<file path="config.mk">
export PLATFORM = asap7
export DESIGN_NAME = piso_serializer
export DESIGN_NICKNAME = d
export VERILOG_FILES = /design/src/rtl/piso_serializer_pkg.sv /design/src/rtl/piso_serializer.sv
export SDC_FILE = /design/constraint.sdc
export NUM_CORES = 1
export LEC_CHECK = 0
export BUFFER_PORTS_ARGS = -buffer_cell BUFx2_ASAP7_75t_R
export CORE_AREA = 0.5 0.5 4.6 4.8
export CORNER = BC
export DETAILED_ROUTE_END_ITERATION = 10
export DIE_AREA = 0 0 5.1 5.3
export HOLD_SLACK_MARGIN = 5.0
export PLACE_DENSITY = 0.55
export SYNTH_ARGS = -nofsm -noshare
export SYNTH_HDL_FRONTEND = slang
export SYNTH_SLANG_ARGS = --single-unit
</file>
<file path="constraint.sdc">
# times in ps, capacitances in fF
create_clock -name clk -period 190 [get_ports clk]
set_clock_uncertainty 20 [all_clocks]
set_input_delay 19 -clock clk [delete_from_list [all_inputs] [get_ports clk]]
set_output_delay 19 -clock clk [all_outputs]
set_load 2 [all_outputs]
</file>
<file path="src/rtl/piso_serializer_pkg.sv">
// ============================================================================
// piso_serializer_pkg : shared state encoding for the serial TX/RX blocks
// Rev 1.0 : initial release
// ============================================================================
`default_nettype none

package piso_serializer_pkg;

    // Receivers and serializers import this so both ends agree on the encoding.
    typedef enum logic [0:0] {
        IDLE  = 1'b0,
        SHIFT = 1'b1
    } state_e;

endpackage : piso_serializer_pkg

`default_nettype wire

</file>
<file path="src/rtl/piso_serializer.sv">
// ============================================================================
// piso_serializer : valid/ready parallel-in, serial-out transmitter with frame/last
// Rev 1.0 : initial release
// ============================================================================
`default_nettype none

module piso_serializer
    import piso_serializer_pkg::*;
#(
    parameter int   WIDTH     = 4,
    parameter bit   MSB_FIRST = 1'b1,
    parameter logic IDLE_LVL  = 1'b0
) (
    input  logic             clk,
    input  logic             rst,
    input  logic [WIDTH-1:0] din_par,
    input  logic             load_valid,
    output logic             load_ready,
    output logic             dout,
    output logic             frame,
    output logic             last,
    output logic             busy
);

    localparam int                CNT_W   = $clog2(WIDTH);
    localparam logic [CNT_W-1:0]  CNT_MAX = CNT_W'(WIDTH - 1);

    state_e             state_q, state_d;
    logic [WIDTH-1:0]   shreg_q, shreg_d;
    logic [CNT_W-1:0]   cnt_q,   cnt_d;

    logic [WIDTH-1:0]   shreg_shifted;
    logic               out_bit;
    logic               accept;

    generate
        if (MSB_FIRST) begin : g_msb_first
            assign shreg_shifted = {shreg_q[WIDTH-2:0], 1'b0};
            assign out_bit       = shreg_q[WIDTH-1];
        end else begin : g_lsb_first
            assign shreg_shifted = {1'b0, shreg_q[WIDTH-1:1]};
            assign out_bit       = shreg_q[0];
        end
    endgenerate

    // Ready during the last bit is what makes back-to-back words gapless.
    assign load_ready = (state_q == IDLE) || ((state_q == SHIFT) && (cnt_q == '0));
    assign accept     = load_valid && load_ready;

    always_comb begin
        state_d = state_q;
        shreg_d = shreg_q;
        cnt_d   = cnt_q;
        if (accept) begin
            state_d = SHIFT;
            shreg_d = din_par;
            cnt_d   = CNT_MAX;
        end else if (state_q == SHIFT) begin
            shreg_d = shreg_shifted;
            if (cnt_q == '0) begin
                state_d = IDLE;
            end else begin
                cnt_d = cnt_q - CNT_W'(1);
            end
        end
    end

    always_ff @(posedge clk or posedge rst) begin
        if (rst) begin
            state_q <= IDLE;
            shreg_q <= '0;
            cnt_q   <= '0;
        end else begin
            state_q <= state_d;
            shreg_q <= shreg_d;
            cnt_q   <= cnt_d;
        end
    end

    assign busy  = (state_q == SHIFT);
    assign dout  = busy ? out_bit : IDLE_LVL;
    assign frame = busy && (cnt_q == CNT_MAX);
    assign last  = busy && (cnt_q == '0);

endmodule : piso_serializer

`default_nettype wire

</file>
<file path="asap7_excerpts/config.mk">
# Some lines of asap7/config.mk
# A value set with ?= is a default, which the design's own settings replace.
export DONT_USE_CELLS          = *x1p*_ASAP7* *xp*_ASAP7*
export DONT_USE_CELLS          += SDF* ICG*
export PLACE_DENSITY ?= 0.60
export MIN_ROUTING_LAYER       ?= M2
export MIN_CLK_ROUTING_LAYER   ?= M4
export MAX_ROUTING_LAYER       ?= M7
</file>
<file path="asap7_excerpts/tech.lef">
# Some lines of asap7/lef/asap7_tech_1x_201209.lef
LAYER M1
  TYPE ROUTING ;
  DIRECTION VERTICAL ;
  PITCH 0.036 ;
  WIDTH 0.018 ;
END M1
LAYER M2
  TYPE ROUTING ;
  DIRECTION HORIZONTAL ;
  WIDTH 0.018 ;
  PITCH 0.045 0.036 ;
END M2
LAYER M3
  TYPE ROUTING ;
  DIRECTION VERTICAL ;
  PITCH 0.036 ;
  WIDTH 0.018 ;
END M3
LAYER M4
  TYPE ROUTING ;
  DIRECTION HORIZONTAL ;
  PITCH 0.048 ;
  WIDTH 0.024 ;
END M4
LAYER M5
  TYPE ROUTING ;
  DIRECTION VERTICAL ;
  PITCH 0.048 ;
  WIDTH 0.024 ;
END M5
LAYER M6
  TYPE ROUTING ;
  DIRECTION HORIZONTAL ;
  PITCH 0.064 ;
  WIDTH 0.032 ;
END M6
LAYER M7
  TYPE ROUTING ;
  DIRECTION VERTICAL ;
  PITCH 0.064 ;
  WIDTH 0.032 ;
  TYPE ROUTING ;
  DIRECTION VERTICAL ;
END M7
# Some lines of asap7/lef/asap7sc7p5t_28_R_1x_220121a.lef
SITE asap7sc7p5t
  CLASS CORE ;
  SIZE 0.054 BY 0.270 ;
END asap7sc7p5t
</file>
<file path="asap7_excerpts/setRC.tcl">
# Some lines of asap7/setRC.tcl
# kohm/um and fF/um, for estimates until the routed wires are extracted.
set_layer_rc -layer M2 -resistance 4.62311E-02 -capacitance 1.84542E-01
set_layer_rc -layer M3 -resistance 3.63251E-02 -capacitance 1.53955E-01
set_layer_rc -layer M4 -resistance 2.03083E-02 -capacitance 1.89434E-01
set_layer_rc -layer M5 -resistance 1.93005E-02 -capacitance 1.71593E-01
set_layer_rc -layer M6 -resistance 1.18619E-02 -capacitance 1.76146E-01
set_layer_rc -layer M7 -resistance 1.25311E-02 -capacitance 1.47030E-01
set_wire_rc -signal -resistance 3.23151E-02 -capacitance 1.73323E-01
set_wire_rc -clock -resistance 5.13971E-02 -capacitance 1.44549E-01
</file>
<file path="asap7_excerpts/cells.lib">
/* An excerpt, not the whole library; the values are those that the flow read. Cells: for some kinds
   of gate, the type with the most total area after synthesis of the first run. Some cells of the
   worst setup path after layout of the first run are included. Delay tables are given for some arcs
   of that path, cut to the rows and columns near its slews and loads. Units and nominal conditions,
   the same in each file, are given once. Everything else is left out. */
/* asap7/lib/NLDM/asap7sc7p5t_AO_RVT_FF_nldm_211120.lib.gz */
library (asap7sc7p5t_AO_RVT_FF_nldm_211120) {
  delay_model : table_lookup;
  capacitive_load_unit (1,ff);
  leakage_power_unit : "1pW";
  time_unit : "1ps";
  voltage_unit : "1V";
  nom_temperature : 0;
  nom_voltage : 0.77;
  operating_conditions (PVT_0P77V_0C) {
    process : 1;
    temperature : 0;
    voltage : 0.77;
  }
  lu_table_template (delay_template_7x7_x1) {
    variable_1 : input_net_transition;
    variable_2 : total_output_net_capacitance;
  }
  cell (AO21x1_ASAP7_75t_R) {
    area : 0.08748;
    pin (Y) {
      direction : output;
      function : "(A1 * A2) + (B)";
      timing () {
        related_pin : "A1";
        timing_sense : positive_unate;
        timing_type : combinational;
        cell_fall (delay_template_7x7_x1) {
          index_1 ("20, 40, 80, 160");
          index_2 ("2.88, 5.76");
          values ( \
            "24.6215, 31.5558", \
            "28.9883, 36.0342", \
            "35.103, 42.2648", \
            "44.4185, 51.5643" \
          );
        }
      }
    }
    pin (A1) {
      direction : input;
      capacitance : 0.620008;
    }
    pin (A2) {
      direction : input;
      capacitance : 0.634173;
    }
    pin (B) {
      direction : input;
      capacitance : 0.634463;
    }
  }
  cell (AO221x2_ASAP7_75t_R) {
    area : 0.16038;
    leakage_power () {
      value : 116.013;
    }
    pin (Y) {
      direction : output;
      function : "(A1 * A2) + (B1 * B2) + (C)";
    }
    pin (A1) {
      direction : input;
      capacitance : 0.523944;
    }
    pin (A2) {
      direction : input;
      capacitance : 0.489429;
    }
    pin (B1) {
      direction : input;
      capacitance : 0.570629;
    }
    pin (B2) {
      direction : input;
      capacitance : 0.537131;
    }
    pin (C) {
      direction : input;
      capacitance : 0.533998;
    }
  }
}
/* asap7/lib/NLDM/asap7sc7p5t_INVBUF_RVT_FF_nldm_220122.lib.gz */
library (asap7sc7p5t_INVBUF_RVT_FF_nldm_211120) {
  lu_table_template (delay_template_7x7_x1) {
    variable_1 : input_net_transition;
    variable_2 : total_output_net_capacitance;
  }
  cell (BUFx2_ASAP7_75t_R) {
    area : 0.0729;
    pin (Y) {
      direction : output;
      function : "A";
      timing () {
        related_pin : "A";
        timing_sense : positive_unate;
        timing_type : combinational;
        cell_fall (delay_template_7x7_x1) {
          index_1 ("20, 40, 80");
          index_2 ("1.44, 2.88, 5.76");
          values ( \
            "18.1586, 20.3794, 24.1683", \
            "22.9131, 25.2633, 29.1814", \
            "29.5341, 32.0679, 36.0939" \
          );
        }
      }
    }
    pin (A) {
      direction : input;
      capacitance : 0.577042;
    }
  }
  cell (BUFx6f_ASAP7_75t_R) {
    area : 0.1458;
    leakage_power () {
      value : 260.93;
    }
    pin (Y) {
      direction : output;
      function : "A";
    }
    pin (A) {
      direction : input;
      capacitance : 1.33316;
    }
  }
  cell (INVx1_ASAP7_75t_R) {
    area : 0.04374;
    leakage_power () {
      value : 32.6162;
    }
    pin (Y) {
      direction : output;
      function : "!A";
    }
    pin (A) {
      direction : input;
      capacitance : 0.683716;
    }
  }
}
/* asap7/lib/NLDM/asap7sc7p5t_SIMPLE_RVT_FF_nldm_211120.lib.gz */
library (asap7sc7p5t_SIMPLE_RVT_FF_nldm_250407) {
  cell (AND3x1_ASAP7_75t_R) {
    area : 0.08748;
    cell_leakage_power : 64.4823;
    leakage_power () {
      value : 64.4823;
    }
    pin (Y) {
      direction : output;
      function : "(A * B * C)";
    }
    pin (A) {
      direction : input;
      capacitance : 0.653322;
    }
    pin (B) {
      direction : input;
      capacitance : 0.612447;
    }
    pin (C) {
      direction : input;
      capacitance : 0.645417;
    }
  }
}
/* asap7/lib/NLDM/asap7sc7p5t_SEQ_RVT_FF_nldm_220123.lib */
library (asap7sc7p5t_SEQ_RVT_FF_nldm_220123) {
  lu_table_template (delay_template_7x7) {
    variable_1 : input_net_transition;
    variable_2 : total_output_net_capacitance;
  }
  cell (DFFASRHQNx1_ASAP7_75t_R) {
    area : 0.37908;
    leakage_power () {
      value : 190.671;
    }
    pin (QN) {
      direction : output;
      function : "IQN";
      timing () {
        related_pin : "CLK";
        timing_sense : non_unate;
        timing_type : rising_edge;
        cell_fall (delay_template_7x7) {
          index_1 ("5, 10, 20, 40");
          index_2 ("2.88, 5.76");
          values ( \
            "46.7566, 56.3899", \
            "48.2945, 57.9249", \
            "51.0991, 60.73", \
            "55.2367, 64.8754" \
          );
        }
      }
    }
    pin (CLK) {
      direction : input;
      capacitance : 0.503152;
    }
    pin (D) {
      direction : input;
      capacitance : 0.623429;
    }
    pin (RESETN) {
      direction : input;
      capacitance : 0.802909;
    }
    pin (SETN) {
      direction : input;
      capacitance : 1.16446;
    }
    ff (IQN,IQNN) {
      clear : "!SETN";
      clocked_on : "CLK";
      next_state : "!D";
      preset : "!RESETN";
    }
  }
}
</file>
======== Cells and area after synthesis of the first run, for the excerpt's cell types ========
cells by type
  cell              number  area (um^2)
  DFFASRHQNx1       7       2.654
  AO221x2           3       0.481
  AND3x1            5       0.437
  INVx1             9       0.394
  BUFx6f            2       0.292
  AO21x1            1       0.087
  other types (11)  12      1.254
  total             39      5.599

======== Slew, load and delay along the final worst setup path of the first run ========
With extracted wires. A load is pins plus wire; the timer also models wire resistance, so a delay can differ from the table's value at that load.
start of the path
  path kind ............................... register to output
  clock arrival at the launching flip-flop .. 27.4 ps
arc by arc
  cell         timing arc  edge in and out  input wire delay (ps)  slew at the input (ps)  load (fF)  cell delay (ps)  output arrival (ps)
  DFFASRHQNx1  CLK -> QN   rise -> fall     0.0                    11.3                    5.52       57.0             84.4
  AO21x1       A1 -> Y     fall -> fall     0.9                    41.1                    4.71       33.3             118.6
  BUFx2        A -> Y      fall -> fall     0.6                    28.2                    2.19       21.2             140.4
end of the path
  arrival ................................. 140.6 ps
  required time ........................... 151.0 ps
  slack ................................... 10.4 ps

==> run_results.csv, run 1 <==
group,metric,value,unit
setup_path,slowest_delay,57,ps
routing,drt_iter0_drc,0,
placement,port_buffers,11,
final_layout,drive_above_1_share,47.8,%
clocking,htreeDepth,1,
timing,fmax,5.57,GHz
logic_synthesis,ys_ff_latch,7,
clocking,path_clk_slew,11,ps
placement,dp.cells,83,
placement,dpl-instance-area,7.13,um^2
clocking,numClockSinks,7,
timing,post-route-period-util,94.5,%
clocking,cts_root_buffer,"BUFx2",
setup_path,cp_cell_sequence,"AO21x1, BUFx2",
clocking,cts_buffer_depth,2,
timing,setup_viol,0,
final_layout,n_antenna_cell,0,
timing,rsz0062_at_grt,"no",
hold_path,hold_path.class,"input port to flip-flop",
timing,max_slew_margin,86.0,%
grt,grt_max_degree,8,
setup_path,cp_data_required_time,151,ps
logic_synthesis,syn_area_per_cell,0.144,um^2
floorplan,fp-row-count,15,
floorplan,die_area,27.0,um^2
timing,hold_viol_final,0,
timing,finalCriticalPeriod,180,ps
floorplan,die_x,5.10,um
final_layout,stdcell_area,8.33,um^2
logic_synthesis,postSynthCellCount,39,
routing,vias_per_cell,4.53,
setup_path,startpoint_type,"flip-flop",
placement,hpwl,66.8,um
clocking,cts_tree,"built",
logic_synthesis,ys_types,17,
setup_path,end_kind,"primary output",
timing,drv_slew,0,
setup_path,critPathMaxFanout,7,
final_layout,layout.cells.non_filler,99,
logic_synthesis,netlist_area,5.60,um^2
clocking,cts_made_buffers,3,
pwr,power.total,0.319,mW
routing,vias,448,
setup_path,critPathSlowestCell,"DFFASRHQNx1",
logic_synthesis,yosysWarnings,1,
final_layout,layout.nets,77,
clocking,clock_latency,28,ps
logic_synthesis,synth_area_leaders,"DFFASRHQNx1 (47%), AO221x2 (8.6%), AND3x1 (7.8%)",
setup_path,crit_type,"flip-flop to primary output",
grt,grt-ovfl-total,0,
setup_path,arrival,141,ps
timing,fin_hold_ws,6.80,ps
routing,wl_per_cell,0.960,um
run_status,status,"completed",
routing,firstDrtPassIters,1,
floorplan,core_region_area,16.4,um^2
logic_synthesis,ys_seq_area_share,47.4,%
logic_synthesis,synth_area_leader_cell,"DFFASRHQNx1",
timing,tns,0,ps
final_layout,num-fill-cells,102,
grt,grtUsageTotal,5.20,%
routing,drt_wl_total,95,um
grt,grt_pass1_vias,446,
flow_run,cap_violations,0,
final_layout,area_growth,48.7,%
floorplan,io-pin-count,12,
pwr,ir_worst_vdd,6730,uV
timing,worst_pin_slew,44.9,ps
clocking,post_cts_resized,0,
logic_synthesis,synth_top_area_share,47.4,%
routing,ant_nets,0,
pwr,power_density,38400,nW/um^2
routing,drc,0,
grt,grt_pass1_wl,159,um
floorplan,start_util,34.1,%
placement,place.gp.congestion,0.479,
floorplan,die_h,5.30,um
pwr,power_leakage,3.60,nW
final cells by class:
cell class | instances | area, um^2 | share of cell area, %
clock buffers | 4 | 0.292 | 3.50
flip-flops and latches | 7 | 2.65 | 31.9
inverters | 9 | 0.394 | 4.73
multi-input cells | 19 | 2.10 | 25.2
repair buffers | 23 | 1.71 | 20.5
well taps | 30 | 0.875 | 10.5
tie cells | 7 | 0.306 | 3.68
flip-flops by register name (all words and copies together), names as in the netlist:
signal   count
cnt_q        2
busy         1
shreg_q      4
cell families after synthesis:
logic type / count (synthesis) / synth area share [%]
other: 1 / 0.781
flip-flops: 7 / 47.4
XOR/XNOR: 1 / 2.86
AND/OR/NAND/NOR: 10 / 15.6
buffers and inverters: 12 / 14.3
AO/OA/AOI/OAI: 8 / 19.0
cell usage after synthesis (all sizes together):
library cell and count:
AND2 1, AND3 5, AO21 1, AO221 3, AO32 1, AOI21 1, AOI22 1, BUF 3
DFFASRHQN 7, INV 9, NAND2 1, NOR2 2, OA211 1, OR3 1, TIEHI 1, XOR2 1
worst max-delay path: cells and delay by family, from the launching register on:
family | cells | cell delay (ps)
AO/OA/AOI/OAI | 1 | 33
buffers and inverters | 1 | 21
flip-flops | 1 | 57
cells in the final DEF, fill, tap and decap left out:
master,instances
AND2x2,1
AND3x1,5
AO21x1,1
AO221x2,3
AO32x1,1
AOI21x1,1
AOI22x1,1
BUFx2,25
BUFx3,2
DFFASRHQNx1,7
INVx1,9
NAND2x1,1
NOR2x1,2
OA211x2,1
OR3x1,1
TIEHIx1,7
XOR2x2,1
stage by stage:
| step | setup WS [ps] | utilization [%] |
|---|---|---|
| global placement | 33.5 | 43.5 |
| global route | 6.25 | 50.8 |
| floorplan | 37.4 | - |
| CTS | 2.92 | 49.7 |
| finish | 10.4 | 50.8 |
| detailed placement | 33.7 | 43.5 |
repair_timing:
action,in CTS,in global routing
endpoints found under the hold margin,13,0
setup buffers,0,2
setup endpoints to repair,0,1
hold buffers,10,0
worst paths after layout:
| kind | start | endpoint | slack [ps] | depth (start not counted) |
|---|---|---|---|---|
| max | cnt_q[0] | load_ready | 10 | 2 |
| min in group asynchronous | rst | cnt_q[0] | 8 | 5 |
| min | load_valid | busy | 7 | 4 |
| min reg2reg | shreg_q[0] | shreg_q[1] | 31 | 2 |
| max reg2reg | cnt_q[1] | shreg_q[1] | 32 | 3 |
| max in group asynchronous | rst | cnt_q[1] | 129 | 5 |
power breakdown:
| part | internal, mW | switching (mW) |
|---|---|---|
| registers | 0.0867 | 0.0261 |
| logic | 0.0864 | 0.0706 |
| clock network | 0.0277 | 0.0216 |
layer usage:
layer / track usage [%] / routed length, um
M5: 3.49 / 5
M7: 0 / 0
M4: 1.77 / 6
M3: 10.0 / 46
M2: 10.3 / 36
M6: 0 / 0
Note: power is estimated with default switching activity, not from simulation.
==> run 2, diff against run 1 <==
--- a/config.mk
+++ b/config.mk
@@ -6,12 +6,12 @@
 export NUM_CORES = 1
 export LEC_CHECK = 0
 export BUFFER_PORTS_ARGS = -buffer_cell BUFx2_ASAP7_75t_R
-export CORE_AREA = 0.5 0.5 4.6 4.8
+export CORE_AREA = 0.5 0.5 5 5.2
 export CORNER = BC
 export DETAILED_ROUTE_END_ITERATION = 10
-export DIE_AREA = 0 0 5.1 5.3
+export DIE_AREA = 0 0 5.5 5.7
 export HOLD_SLACK_MARGIN = 5.0
-export PLACE_DENSITY = 0.55
+export PLACE_DENSITY = 0.48
 export SYNTH_ARGS = -nofsm -noshare
 export SYNTH_HDL_FRONTEND = slang
 export SYNTH_SLANG_ARGS = --single-unit
==> run_results.csv, run 2 (synthesis results as in run 1) <==
group,metric,value,unit
pwr,p_seq_share,36.0,%
hold_path,hold_path.class,"input port to flip-flop",
final_layout,drive_above_1_share,47.8,%
timing,worst_pin_slew,46.2,ps
setup_path,rrSetupSlack,30,ps
setup_path,crit_start,"busy",
flow_run,cap_violations,0,
placement,place_ws,31.3,ps
grt,grt_max_degree,8,
pwr,power_leakage,3.60,nW
placement,dp.cells,87,
timing,drv_slew,0,
clocking,cts_made_buffers,3,
floorplan,core_region_area,20.3,um^2
final_layout,regMostFlops,"shreg_q",
floorplan,die_h,5.70,um
pwr,power_density,37900,nW/um^2
timing,setup_viol,0,
hold_path,worstHoldPathCells,4,
floorplan,die_area,31.4,um^2
pwr,p_sw,0.119,mW
final_layout,n_antenna_cell,0,
final_layout,area_growth,50.8,%
routing,ant_nets,0,
clocking,clock_latency,28,ps
pwr,p_int,0.201,mW
routing,wl_per_cell,0.932,um
setup_path,reg2reg_to,"shreg_q[3]",
routing,vias_per_cell,4.38,
setup_path,cp_data_required_time,151,ps
timing,rsz0062_at_grt,"no",
floorplan,io-pin-count,12,
clocking,htreeDepth,1,
routing,vias,451,
timing,hold_viol_final,0,
timing,finalCriticalPeriod,183,ps
pwr,comb_power_share,48.5,%
final_layout,layout.nets,77,
clocking,cts_tree,"built",
setup_path,setup.worst_path.end,"last",
setup_path,startpoint_type,"flip-flop",
setup_path,critPathMaxFanout,7,
routing,drt_iter0_drc,14,
timing,post-route-period-util,96.2,%
timing,finalWorstSetupSlack,7.26,ps
grt,grtUsageTotal,4.37,%
setup_path,reg2reg_from,"cnt_q[1]",
setup_path,reg2reg_depth,3,
setup_path,end_kind,"primary output",
run_status,status,"completed",
final_layout,largest_reg_flops,4,
grt,grt-ovfl-total,0,
routing,drt_wl_total,96,um
pwr,power_frac_clock,15.5,%
pwr,ir_worst_vdd,8470,uV
final_layout,layout_common_cells,"BUFx2 (25), INVx1 (9), DFFASRHQNx1 (7), TIEHIx1 (7), AND3x1 (5)",
placement,place.gp.congestion,0.477,
placement,hpwl,70.5,um
final_layout,layout_commonest_cell,"BUFx2",
clocking,cts_buffer_depth,2,
placement,port_buffers,11,
clocking,path_clk_slew,11,ps
floorplan,start_util,27.5,%
grt,grt_pass1_vias,434,
clocking,post_cts_resized,0,
routing,drc,0,
floorplan,die_x,5.50,um
floorplan,fp-row-count,17,
routing,firstDrtPassIters,2,
setup_path,arrival,144,ps
final_layout,layout.cells.non_filler,103,
final_layout,num-fill-cells,122,
grt,grt_pass1_wl,159,um
timing,max_slew_margin,85.5,%
clocking,numClockSinks,7,
timing,tns,0,ps
clocking,cts_root_buffer,"BUFx2",
pwr,p_sw_share,37.2,%
timing,fmax,5.47,GHz
setup_path,crit_type,"flip-flop to primary output",
==> run 2: per-stage QoR <==
step / hold slack [ps] / area [um^2] / util [%] / power, mW
global route: 5.99 / 8.44 / 41.5 / 0.334
floorplan: -3.56 / 5.86 / - / 0.254
finish: 6.51 / 8.44 / 41.5 / 0.320
CTS: 6.28 / 8.27 / 40.7 / 0.313
detailed placement: 7.98 / 7.25 / 35.7 / 0.259
global placement: 8.01 / 7.25 / 35.7 / 0.259
==> run 2: cell type report <==
class                   count  area [um^2]  share of cell area (%)
flip-flops and latches      7         2.65                    31.4
tie cells                   7        0.306                    3.63
inverters                   9        0.394                    4.66
multi-input cells          19         2.10                    24.9
clock buffers               4        0.292                    3.45
well taps                  34        0.991                    11.7
repair buffers             23         1.71                    20.2
==> run 2: timing repair <==
action	CTS	global route
setup buffers	0	2
hold endpoints to repair	13	0
setup endpoints to repair	0	1
hold buffers	10	0
==> run 2: power by group through the flow <==
stage	Clock, mW	Sequential (mW)	Combinational [mW]
5_1_grt	0.0528	0.118	0.163
6_report	0.0495	0.115	0.155
3_3_place_gp	0	0.118	0.141
2_1_floorplan	0	0.103	0.151
4_1_cts	0.0497	0.117	0.147
3_5_place_dp	0	0.118	0.140
==> run 2: critical path, stage by stage, from the launching register on <==
cell and delay (ps):
DFFASRHQNx1 55, INVx1 24, AND3x1 21, BUFx2 15
==> run 2: worst min path at each step <==
stage	start	slack, ps	to
2_1_floorplan	rst	-4	busy
3_5_place_dp	rst	8	shreg_q[3]
5_1_grt	load_valid	6	busy
4_1_cts	load_valid	6	busy
3_3_place_gp	rst	8	cnt_q[0]
6_report	load_valid	7	busy
==> run 2: layer usage <==
| metal | vias to the layer above | global-route usage [%] | wire, um |
|---|---|---|---|
| M1 | 180 | - | - |
| M3 | 24 | 8.17 | 51 |
| M5 | 0 | 3.52 | 6 |
| M4 | 10 | 1.28 | 6 |
| M2 | 237 | 8.73 | 31 |
| M7 | - | 0 | 0 |
| M6 | 0 | 0 | 0 |
==> run 3, diff against run 2 <==
--- a/config.mk
+++ b/config.mk
@@ -11,6 +11,7 @@
 export DETAILED_ROUTE_END_ITERATION = 10
 export DIE_AREA = 0 0 5.5 5.7
 export HOLD_SLACK_MARGIN = 5.0
+export MAX_ROUTING_LAYER = M5
 export PLACE_DENSITY = 0.48
 export SYNTH_ARGS = -nofsm -noshare
 export SYNTH_HDL_FRONTEND = slang
==> run_results.csv, run 3 (synthesis results as in run 1) <==
group,metric,value,unit
clocking,cts_buffer_depth,2,
pwr,power_density,38000,nW/um^2
routing,firstDrtPassIters,2,
floorplan,core_region_area,20.3,um^2
timing,worst_pin_slew,47.5,ps
routing,wl_per_cell,0.961,um
final_layout,layout.nets,77,
clocking,clock_latency,28,ps
pwr,power_leakage,3.60,nW
grt,grt_pass1_vias,438,
placement,place.gp.congestion,0.513,
setup_path,end_kind,"primary output",
timing,setup_viol,0,
timing,rsz0062_at_grt,"no",
routing,drc,0,
final_layout,stdcell_area,8.44,um^2
timing,tns,0,ps
clocking,numClockSinks,7,
routing,ant_nets,0,
flow_run,cap_violations,0,
clocking,cts_root_buffer,"BUFx2",
final_layout,layout_common_cells,"BUFx2 (25), INVx1 (9), DFFASRHQNx1 (7), TIEHIx1 (7), AND3x1 (5)",
grt,grt-ovfl-total,0,
final_layout,area_growth,50.8,%
clocking,htreeDepth,1,
final_layout,regMostFlops,"shreg_q",
final_layout,largest_reg_flops,4,
routing,wl_m3,49,um
placement,dpl-instance-area,7.25,um^2
routing,vias,450,
clocking,path_clk_slew,11,ps
grt,grtUsageTotal,5.88,%
setup_path,startpoint_type,"flip-flop",
clocking,cts_made_buffers,3,
final_layout,layout_commonest_cell,"BUFx2",
floorplan,io-pin-count,12,
timing,finalCriticalPeriod,184,ps
timing,fmax,5.44,GHz
hold_path,hold_path.class,"input port to asynchronous set/reset pin",
setup_path,arrival,145,ps
setup_path,crit_type,"flip-flop to primary output",
timing,drv_slew,0,
routing,wl_m4,5,um
final_layout,drive_above_1_share,47.8,%
routing,top_layer_used,"M5",
floorplan,start_util,27.5,%
routing,drt-m2-wl,34,um
timing,hold_viol_final,0,
floorplan,die_h,5.70,um
pwr,ir_worst_vdd,6680,uV
setup_path,critPathMaxFanout,7,
run_status,status,"completed",
floorplan,fp-row-count,17,
placement,hpwl,72,um
routing,drt_wl_total,99,um
grt,grt_max_degree,8,
timing,post-route-period-util,96.7,%
routing,vias_per_cell,4.37,
clocking,cts_tree,"built",
timing,max_slew_margin,85.2,%
placement,dp.cells,87,
grt,grt_pass1_wl,160,um
floorplan,die_x,5.50,um
timing,fin_hold_ws,6.48,ps
final_layout,n_antenna_cell,0,
placement,port_buffers,11,
clocking,post_cts_resized,0,
floorplan,die_area,31.4,um^2
final_layout,layout.cells.non_filler,103,
setup_path,cp_data_required_time,151,ps
routing,drt_iter0_drc,9,
## run 3: cell type report
class / count / area [um^2]
Tap cell: 34 / 0.991
Clock buffer: 4 / 0.292
Tie cell: 7 / 0.306
Fill cell: 124 / 11.9
Sequential cell: 7 / 2.65
Inverter: 9 / 0.394
Multi-Input combinational cell: 19 / 2.10
Timing Repair Buffer: 23 / 1.71
## run 3: stage by stage
| step | setup slack [ps] | utilization (%) | power, mW |
|---|---|---|---|
| 2_1_floorplan | 37.4 | - | 0.254 |
| 6_report | 6.30 | 41.5 | 0.321 |
| 3_5_place_dp | 31.5 | 35.7 | 0.259 |
| 4_1_cts | 2.29 | 40.7 | 0.314 |
| 5_1_grt | 0.973 | 41.5 | 0.333 |
| 3_3_place_gp | 31.3 | 35.7 | 0.259 |
## run 3: worst paths after layout
check / slack, ps / start / endpoint / depth (start not counted)
worst max-delay path: 6 / busy / last / 3
worst min-delay path: 6 / rst / shreg_q[3] / 5
worst max register to register: 30 / cnt_q[1] / shreg_q[3] / 3
worst min register to register: 31 / shreg_q[0] / shreg_q[1] / 2
max in group asynchronous: 131 / rst / shreg_q[0] / 5
min in group clk: 7 / load_valid / busy / 4
## run 3: worst max-delay path: stages, from the launching register on
cell,delay [ps]
DFFASRHQNx1,56
INVx1,24
AND3x1,21
BUFx2,15
## run 3: what timing repair did
item | in CTS | in global routing
endpoints found under the setup margin | 0 | 1
setup buffers | 0 | 2
hold endpoints to repair | 13 | 0
hold buffers | 10 | 0
## run 3: where the power goes
group	total (mW)	switching [mW]	internal, mW
combinational	0.155	0.0689	0.0865
sequential	0.115	0.0286	0.0867
clock	0.0498	0.0221	0.0277
total	0.321	0.120	0.201
## run 3: per-layer routing
layer	GRT usage [%]	vias up
M1	-	180
M2	8.33	235
M3	7.97	23
M4	1.28	12
M5	5.01	0
M6	-	0
M7	-	-
